<file path="src/rtl/prefetch_pkg.sv">
// Shared FSM state type and line-geometry helpers for the stream prefetch buffer.
package prefetch_pkg;

  typedef enum logic [1:0] {
    IDLE     = 2'd0,
    DEMAND   = 2'd1,
    PREFETCH = 2'd2,
    WRITE    = 2'd3
  } pf_state_e;

  function automatic int line_bytes(input int line_w);
    return line_w / 8;
  endfunction

  function automatic int line_off_w(input int line_w);
    return $clog2(line_bytes(line_w));
  endfunction

endpackage

</file>
<file path="src/rtl/prefetch_line_buf.sv">
// Prefetch entry array: tag lookup, candidate probe, tag invalidate and FIFO install.
module prefetch_line_buf
  import prefetch_pkg::*;
#(
  parameter int LINE_W = 256,
  parameter int TAG_W  = 27,
  parameter int DEPTH  = 4
) (
  input  logic              clk,
  input  logic              rst,
  input  logic [TAG_W-1:0]  lookup_tag,
  output logic              lookup_hit,
  output logic [LINE_W-1:0] lookup_data,
  input  logic [TAG_W-1:0]  probe_tag,
  output logic              probe_hit,
  input  logic              inv_en,
  input  logic [TAG_W-1:0]  inv_tag,
  input  logic              inst_en,
  input  logic [TAG_W-1:0]  inst_tag,
  input  logic [LINE_W-1:0] inst_data
);

  localparam int PTR_W = $clog2(DEPTH);

  logic [DEPTH-1:0]  valid_q;
  logic [PTR_W-1:0]  wr_ptr_q;
  logic [TAG_W-1:0]  tag_q  [DEPTH];
  logic [LINE_W-1:0] data_q [DEPTH];

  always_comb begin
    lookup_hit  = 1'b0;
    lookup_data = '0;
    probe_hit   = 1'b0;
    for (int i = 0; i < DEPTH; i++) begin
      if (valid_q[i] && tag_q[i] == lookup_tag) begin
        lookup_hit  = 1'b1;
        lookup_data = data_q[i];
      end
      if (valid_q[i] && tag_q[i] == probe_tag) probe_hit = 1'b1;
    end
  end

  // Replacement is strictly FIFO: the pointer overwrites its slot whether or not it is valid.
  always_ff @(posedge clk) begin
    if (rst) begin
      valid_q  <= '0;
      wr_ptr_q <= '0;
    end else begin
      for (int i = 0; i < DEPTH; i++) begin
        if (inv_en && valid_q[i] && tag_q[i] == inv_tag) valid_q[i] <= 1'b0;
      end
      if (inst_en) begin
        valid_q[wr_ptr_q] <= 1'b1;
        wr_ptr_q          <= wr_ptr_q + PTR_W'(1);
      end
    end
  end

  always_ff @(posedge clk) begin
    if (inst_en) begin
      tag_q[wr_ptr_q]  <= inst_tag;
      data_q[wr_ptr_q] <= inst_data;
    end
  end

endmodule

</file>
<file path="src/rtl/stream_prefetch_buffer.sv">
// Next-line stream prefetch buffer between L2 and memory; define PREFETCH_STATS_EN
// to add saturating hit/miss/issue counters.
module stream_prefetch_buffer
  import prefetch_pkg::*;
#(
  parameter int LINE_W    = 256,
  parameter int ADDR_W    = 32,
  parameter int DEPTH     = 4,
  parameter int DEGREE    = 2,
  parameter int PAGE_BITS = 12
) (
  input  logic              clk,
  input  logic              rst,
  input  logic              l2_read,
  input  logic              l2_write,
  input  logic [ADDR_W-1:0] l2_addr,
  input  logic [LINE_W-1:0] l2_wdata,
  output logic [LINE_W-1:0] l2_rdata,
  output logic              l2_resp,
  output logic              pmem_read,
  output logic              pmem_write,
  output logic [ADDR_W-1:0] pmem_addr,
  output logic [LINE_W-1:0] pmem_wdata,
  input  logic [LINE_W-1:0] pmem_rdata,
  input  logic              pmem_resp,
`ifdef PREFETCH_STATS_EN
  output logic [31:0]       hit_cnt,
  output logic [31:0]       miss_cnt,
  output logic [31:0]       issue_cnt,
`endif
  output logic [1:0]        state_dbg
);

  localparam int OFF_W = line_off_w(LINE_W);
  localparam int TAG_W = ADDR_W - OFF_W;
  localparam int PG_W  = ADDR_W - PAGE_BITS;
  localparam int CNT_W = $clog2(DEPTH + 1);

  pf_state_e        state_q;
  logic [TAG_W-1:0] cur_tag_q, cand_tag_q, req_tag;
  logic [PG_W-1:0]  page_q;
  logic [CNT_W-1:0] cand_left_q;
  logic             busy_q, pmem_read_q, pmem_write_q;
  logic             lookup_hit, probe_hit, off_page, l2_req;
  logic             hit_now, miss_now, cand_turn, skip_now, issue_now, inst_en;
  logic [LINE_W-1:0] lookup_data;
  logic             unused_addr_bits;

  assign req_tag          = l2_addr[ADDR_W-1:OFF_W];
  assign unused_addr_bits = ^l2_addr[OFF_W-1:0];
  assign l2_req           = l2_read | l2_write;
  assign off_page         = cand_tag_q[TAG_W-1 -: PG_W] != page_q;

  // A write wins over a simultaneous read, so a read only counts when l2_write is low.
  assign hit_now   = state_q == IDLE && l2_read && !l2_write && lookup_hit;
  assign miss_now  = state_q == IDLE && l2_read && !l2_write && !lookup_hit;
  assign cand_turn = state_q == PREFETCH && !busy_q && !l2_req && cand_left_q != '0;
  assign skip_now  = cand_turn && (probe_hit || off_page);
  assign issue_now = cand_turn && !skip_now;
  assign inst_en   = state_q == PREFETCH && busy_q && pmem_resp;

  assign l2_resp    = hit_now || ((state_q == DEMAND || state_q == WRITE) && pmem_resp);
  assign l2_rdata   = (state_q == DEMAND) ? pmem_rdata : lookup_data;
  assign pmem_read  = pmem_read_q;
  assign pmem_write = pmem_write_q;
  assign pmem_addr  = {(state_q == PREFETCH) ? cand_tag_q : cur_tag_q, {OFF_W{1'b0}}};
  assign pmem_wdata = l2_wdata;
  assign state_dbg  = state_q;

  prefetch_line_buf #(.LINE_W(LINE_W), .TAG_W(TAG_W), .DEPTH(DEPTH)) u_line_buf (
    .clk         (clk),
    .rst         (rst),
    .lookup_tag  (req_tag),
    .lookup_hit  (lookup_hit),
    .lookup_data (lookup_data),
    .probe_tag   (cand_tag_q),
    .probe_hit   (probe_hit),
    .inv_en      (state_q == IDLE && l2_write),
    .inv_tag     (req_tag),
    .inst_en     (inst_en),
    .inst_tag    (cand_tag_q),
    .inst_data   (pmem_rdata)
  );

  always_ff @(posedge clk) begin
    if (rst) begin
      state_q      <= IDLE;
      cur_tag_q    <= '0;
      cand_tag_q   <= '0;
      page_q       <= '0;
      cand_left_q  <= '0;
      busy_q       <= 1'b0;
      pmem_read_q  <= 1'b0;
      pmem_write_q <= 1'b0;
    end else begin
      case (state_q)
        IDLE: begin
          if (l2_write) begin
            state_q      <= WRITE;
            cur_tag_q    <= req_tag;
            pmem_write_q <= 1'b1;
          end else if (hit_now) begin
            state_q     <= PREFETCH;
            cand_tag_q  <= req_tag + TAG_W'(1);
            page_q      <= req_tag[TAG_W-1 -: PG_W];
            cand_left_q <= CNT_W'(DEGREE);
          end else if (miss_now) begin
            state_q     <= DEMAND;
            cur_tag_q   <= req_tag;
            pmem_read_q <= 1'b1;
          end
        end
        DEMAND: begin
          if (pmem_resp) begin
            state_q     <= PREFETCH;
            pmem_read_q <= 1'b0;
            cand_tag_q  <= cur_tag_q + TAG_W'(1);
            page_q      <= cur_tag_q[TAG_W-1 -: PG_W];
            cand_left_q <= CNT_W'(DEGREE);
          end
        end
        PREFETCH: begin
          if (busy_q) begin
            // An L2 request seen at completion drops the remaining candidates.
            if (pmem_resp) begin
              busy_q      <= 1'b0;
              pmem_read_q <= 1'b0;
              cand_tag_q  <= cand_tag_q + TAG_W'(1);
              cand_left_q <= l2_req ? '0 : cand_left_q - CNT_W'(1);
              if (l2_req) state_q <= IDLE;
            end
          end else if (skip_now) begin
            cand_tag_q  <= cand_tag_q + TAG_W'(1);
            cand_left_q <= cand_left_q - CNT_W'(1);
          end else if (issue_now) begin
            busy_q      <= 1'b1;
            pmem_read_q <= 1'b1;
          end else begin
            state_q     <= IDLE;
            cand_left_q <= '0;
          end
        end
        WRITE: begin
          if (pmem_resp) begin
            state_q      <= IDLE;
            pmem_write_q <= 1'b0;
          end
        end
        default: state_q <= IDLE;
      endcase
    end
  end

`ifdef PREFETCH_STATS_EN
  always_ff @(posedge clk) begin
    if (rst) begin
      hit_cnt   <= '0;
      miss_cnt  <= '0;
      issue_cnt <= '0;
    end else begin
      if (hit_now && hit_cnt != '1) hit_cnt <= hit_cnt + 32'd1;
      if (miss_now && miss_cnt != '1) miss_cnt <= miss_cnt + 32'd1;
      if (issue_now && issue_cnt != '1) issue_cnt <= issue_cnt + 32'd1;
    end
  end
`endif

endmodule

</file>
<file path="config.mk">
export PLATFORM = ihp-sg13g2
export DESIGN_NAME = stream_prefetch_buffer
export DESIGN_NICKNAME = d
export VERILOG_FILES = /design/src/rtl/prefetch_pkg.sv /design/src/rtl/prefetch_line_buf.sv /design/src/rtl/stream_prefetch_buffer.sv
export SDC_FILE = /design/constraint.sdc
export NUM_CORES = 2
export LEC_CHECK = 0
export BUFFER_PORTS_ARGS = -buffer_cell sg13g2_buf_2
export CAP_MARGIN = 20
export CORE_ASPECT_RATIO = 0.8
export CORE_MARGIN = 20
export CORE_UTILIZATION = 55
export CTS_BUF_LIST = sg13g2_buf_4 sg13g2_buf_8
export DETAILED_ROUTE_END_ITERATION = 8
export GPL_TIMING_DRIVEN = 0
export HOLD_SLACK_MARGIN = 0.12
export PLACE_DENSITY_LB_ADDON = 0.2
export SLEW_MARGIN = 20
export SYNTH_ARGS = -nofsm -noshare
export SYNTH_HDL_FRONTEND = slang
export SYNTH_HIERARCHICAL = 1
export SYNTH_SLANG_ARGS = --single-unit
</file>
<file path="constraint.sdc">
create_clock -name clk -period 4.95 [get_ports clk]
set_input_delay 1.485 -clock clk [delete_from_list [all_inputs] [get_ports clk]]
set_output_delay 1.485 -clock clk [all_outputs]
set_load 0.005 [all_outputs]
</file>
After elaboration in Yosys (flattened, before gate mapping)
Memory sizes are Yosys's and may differ from the RTL's. Index checks and enable logic that the tools add are counted.

Flip-flop bits (word level): 88. Memory bits (writable): 1132. Memories kept: 2. Input bits: 549. Logic and storage cells: 176. Output and inout port bits: 549.

Memories: u_line_buf.data_q (words 4, bits a word 256, rd ports 4, clocked after Yosys merged registers in 0, wr ports 1, line prefetch_line_buf.sv:28) `logic [LINE_W-1:0] data_q [DEPTH];`; u_line_buf.tag_q (words 4, bits a word 27, rd ports 4, clocked after Yosys merged registers in 0, wr ports 1, line prefetch_line_buf.sv:27) `logic [TAG_W-1:0] tag_q [DEPTH];`.

Muxes and demuxes: 76. Reduce and logical (&&, ||, !) cells: 51. Bitwise logic cells: 2. Equality and inequality tests: 28. Add/sub/neg operators: 5. Order comparisons: 2.

Operator list (number): $mux 256 (5); $mux 27 (10); $eq 27x27->1 (8); $add 27x1->27 const B (3); $pmux 27 s3 (1); $mux 20 (3); $pmux 20 s2 (1); $mux 1 (32); $logic_and 1x1->1 (30); $mux 3 (8); $mux 2 (10); $ne 20x20->1 (1); $ne 3x3->1 const B (6); $reduce_and 6->1 (3); $ne 2x2->1 const B (8); $pmux 3 s3 (1); $ne 4x4->1 const B (2); $pmux 2 s4 (1); $reduce_and 7->1 (1); $reduce_and 3->1 (2); $reduce_bool 2->1 (3); $reduce_bool 3->1 (2); $logic_not 1->1 (5); $eq 2x2->1 const B (2); other kinds (14) (16).

Logic depth before layout (Yosys ltp)
An unclocked memory read counts as a cell.

Depth in word-level cells: 15. Depth in mapped cells: 19. Gate-level depth less buffers: 11.

Hierarchy
Netlist, hierarchy kept.

Modules (own cells, without submodules): prefetch_line_buf (seq. area each 55749.3 um^2, cells an instance 4918, area an instance 107980.4 um^2, times used 1); stream_prefetch_buffer (seq. area each 4017.1 um^2, cells an instance 1228, area an instance 16769.5 um^2, times used 1).

Least setup slack after synthesis
No wires, ideal clock.

Kind: input to output. Start: input l2_addr[24]. End: output l2_rdata[100]. Path buffers: 5. Path slack: 0.683 ns. Data required time: 3.465 ns. Stages on the path: 12. Arrival: 2.782 ns. Cells stage by stage: buf_8 -> xnor2_1 -> nand4_1 -> nor4_2 -> buf_8 -> nand3_1 -> buf_8 -> buf_16 -> buf_16 -> a221oi_1 -> o21ai_1 -> mux2_1.

Word-level cells in the longest chain between the ends: 7. Elaborated cells between the ends (all ways): 13. Classes of those cells: eq/ne (4); mux (5); reduce/logical (4).

Ends and longest elaborated chain: start, declared (line stream_prefetch_buffer.sv:16) `input logic [ADDR_W-1:0] l2_addr,`; $eq 27x27->1 (line prefetch_line_buf.sv:35) `if (valid_q[i] && tag_q[i] == lookup_tag) begin`; $logic_and 1x1->1 (line prefetch_line_buf.sv:35); $mux 256 (3 in a row) (line prefetch_line_buf.sv:35); $mux 256 * (line prefetch_line_buf.sv:35); named net lookup_data[100] (line stream_prefetch_buffer.sv:46) `logic [LINE_W-1:0] lookup_data;`; $mux 256 * (line stream_prefetch_buffer.sv:63) `assign l2_rdata = (state_q == DEMAND) ? pmem_rdata : lookup_data;`; end, declared (line stream_prefetch_buffer.sv:18) `output logic [LINE_W-1:0] l2_rdata,`.

Mark *: on every way through the listed nets, which the timed path passes. The rest lies on a longest branch.

Worst setup path after layout
Start: input l2_addr[7]. End: output l2_rdata[229].

The elaborated chain is that of the path after synthesis.

==> run summary <==
outcome = finished with violations
failing checks = fanout limit, setup timing
largest net degree at the start of global routing = 17
Yosys top cell area share = 0.479
antenna cell count = 0
final hold vios = 0
H-Tree Depth = 5
WHS Path Cells = 2
critical path launch point type = input pin
clk root buf = buf_8
unrepaired setup endpoints after global routing = true
fin cells = 8,936
CP Max Fanout = 8
clk slew on worst S/H paths = 0.03 ns
first drt pass iteration count = 5
Min-Delay Startpoint = pmem_read$_SDFFE_PP0P_
Die ar. = 0.267 mm^2
Least-Margin Pin Slew = 0.513 ns
fillcell total = 10,153
Synth Instances = 6,146
min-delay worst type = register to register
Req. time, crit path = 3.46 ns
P_leak = 5.48 uW
initial antenna violation count = 5
WHS = 0.302 ns
Residual DRC = 0
post-DR vias/cell = 6.28
dpl hpwl = 262,000 um
most used cell, CP = buf_16
Well Taps = 0
wire length per cell = 36.8 um
Final WS setup = -0.0495 ns
post-layout util = 0.684
pins over their fanout limit = 1
Yosys reg bits = 1,220
syn_area_per_cell = 20.3 um^2
skew final = 0.0173 ns
Die Y = 466 um
Worst VDD drop = 0.00241 V
total chip power = 20,800 uW
vias in the first global route = 57,216
nature of the critical path endpoint = output pin
reg2reg path depth = 19
power per cell area = 136 mW/mm^2
setup slack, reg-to-reg = 0.85 ns
WHS Endpoint = pmem_read$_SDFFE_PP0P_
Tmin final = 5.00 ns
slowest cell delay on critical path = 0.26 ns
Arr. time, crit path = 3.51 ns
Synth cell types = 37
Cell Chain, Critical Path = buf_16 > xnor2_1 > nand4_1 > nor4_2 > buf_8 > nand3_1 > buf_8 > buf_8 > buf_16 > buf_16 > buf_16 > buf_16 > a221oi_1 > o21ai_1 > mux2_1 > buf_2
Syn-to-layout area delta = 22.3%
initial core utilization = 0.559
global-route wire length before repair = 466,000 um
synth warn = 4
Final ANT Viol Nets = 0
Final period util = 1.01
multi-input logic area = 0.0541 mm^2
Congestion Overflow GR = 0
Ports = 1,098
Setup violations, final = 18
GRT Overall Usage = 0.151
Placer Congestion = 0.650
width of the die = 572 um
TritonCTS Buffers = 202
largest cells by area after synthesis = dfrbpq_1, mux2_1, o21ai_1, buf_1, and4_1
Longest Clk Path Bufs = 4
slowest CP cell = nand4_1
CTS tree = done
drt first-iter violations = 3,945
clock sink total = 1,220
R2R Path Start = state_dbg[0]$_SDFFE_PP0P_
Reg area = 0.0598 mm^2
Port Buffers = 831
Vias = 56,137
Max Cap Violations = 0
Rel. slew slack = 0.795
final wirelength = 329,000 um
Post-CTS Hold Buffers = 0
pins over their slew limit = 0
Seq/Total Area, Yosys = 0.479
Net count, final = 9,477
Mapped Area = 0.125 mm^2
share of layout cells above drive strength 1 = 0.191
worst skew pair latency = 0.50 ns
Max Clk Rate = 200 MHz
DP Cell Count = 8,691
num rows = 111
core area = 0.223 mm^2
RR Endpoint = u_line_buf/data_q[0][144]$_DFFE_PP_
crit path kind = input pin to output pin
dominant cell type by area after synthesis = dfrbpq_1
[Yosys cell counts]
cell type,instances
a21o_1,5
a21oi_1,56
a221oi_1,259
a22oi_1,26
and2_1,15
and3_1,259
and4_1,261
and4_2,1
buf_1,553
buf_16,30
buf_2,202
buf_4,146
buf_8,68
dfrbpq_1,1220
inv_1,11
mux2_1,1439
nand2_1,404
nand2_2,1
nand2b_1,10
nand3_1,38
nand3b_1,6
nand4_1,71
nor2_1,48
nor2_2,1
nor2b_1,3
nor2b_2,1
nor3_1,21
nor4_1,45
nor4_2,12
o21ai_1,558
or2_1,3
or3_1,5
or4_1,1
tiehi,2
tielo,1
xnor2_1,208
xor2_1,156
[report_power, final]
group / internal (uW) / switching, uW / total (uW)
sequential: 13400 / 48.9 / 13500
combinational: 693 / 917 / 1610
clock: 3120 / 2590 / 5710
[worst max-delay path by stage]
stage	from	to	slack [ns]	cells after the start
detailed placement	l2_addr[19]	l2_resp	-0.70	16
global route	l2_addr[7]	l2_rdata[245]	-0.18	16
finish	l2_addr[7]	l2_rdata[229]	-0.05	16
floorplan	l2_addr[24]	l2_rdata[100]	0.68	12
CTS	l2_addr[7]	l2_rdata[204]	-0.01	14
global placement	l2_addr[7]	l2_rdata[215]	-0.18	14
[cell usage in the layout, fill, tap and decap left out, types with 2 or more instances in the layout]
cell and n:
mux2_1 1402, buf_8 328, mux2_2 37, buf_1 915
and2_1 15, nor2_1 47, dfrbpq_1 1220, buf_2 1069
o21ai_1 558, a22oi_1 26, tiehi 1220, nand4_1 71
inv_1 13, nor2b_1 3, nand3b_1 6, and3_1 259
nand2b_1 10, nand2_1 403, a221oi_1 259, nor2_2 2
a21o_1 5, tielo 5, buf_4 186, nor4_1 44
xnor2_1 208, and4_1 261, or2_1 3, or3_1 5
a21oi_1 56, nand2_2 2, nand3_1 38, buf_16 66
nor3_1 21, xor2_1 156, nor4_2 13
[per-layer routing]
metal,vias to the layer above,wire length (um),GRT usage
Metal2,26443,157000,0.345
Metal1,27263,-,-
Metal5,-,2210,0.00296
Metal3,2332,151000,0.254
Metal4,99,18200,0.0109
[cell type report]
class / instances / area share
multi-input combinational: 3913 / 0.354
buffer: 974 / 0.0695
inverter: 11 / 0.000392
timing repair buffer: 1381 / 0.0933
tie: 1225 / 0.0583
sequential: 1220 / 0.392
clock buffer: 209 / 0.0323
clock inverter: 3 / 0.000119
[cells by family (layout without fill, tap and decap cells)]
family,Yosys count,after routing,synth area share
AND/OR/NAND/NOR,1206,1206,0.103
multiplexers,1439,1439,0.209
AO/OA/AOI/OAI,904,904,0.0776
flip-flops,1220,1220,0.479
buffers and inverters,1010,2578,0.0881
other,3,1225,0.000175
XOR/XNOR,364,364,0.0424
[worst max-delay path, delay by kind of cell]
family | cells | cell delay (ns)
compound gates | 2 | 0.32
simple gates | 3 | 0.62
mux | 1 | 0.14
xor+xnor | 1 | 0.14
buf+inv | 9 | 0.79
[what timing repair did]
item | 4_1_cts | 5_1_grt
setup endpoints to repair | 255 | 244
pin swaps | 175 | 399
gates resized for setup | 211 | 252
setup buffers | 18 | 39
[registers in the layout, indices dropped and copies added, names as in the netlist]
signal               cells
u_line_buf/wr_ptr_q      2
u_line_buf/valid_q       4
u_line_buf/data_q     1024
busy_q                   1
pmem_read                1
u_line_buf/tag_q       108
state_dbg                2
pmem_write               1
page_q                  20
cand_left_q              3
cand_tag_q              27
cur_tag_q               27
[stage by stage]
stage,setup WS [ns],cell area (um^2),TNS [ns]
after floorplan,0.683,134000,0
after global placement,-0.178,141000,-21.85
after detailed placement,-0.696,145000,-79.96
after CTS,-0.0122,150000,-0.0243
after global routing,-0.178,153000,-17.99
final,-0.0495,153000,-0.281
No activity file was read; power rests on OpenSTA's default activity.
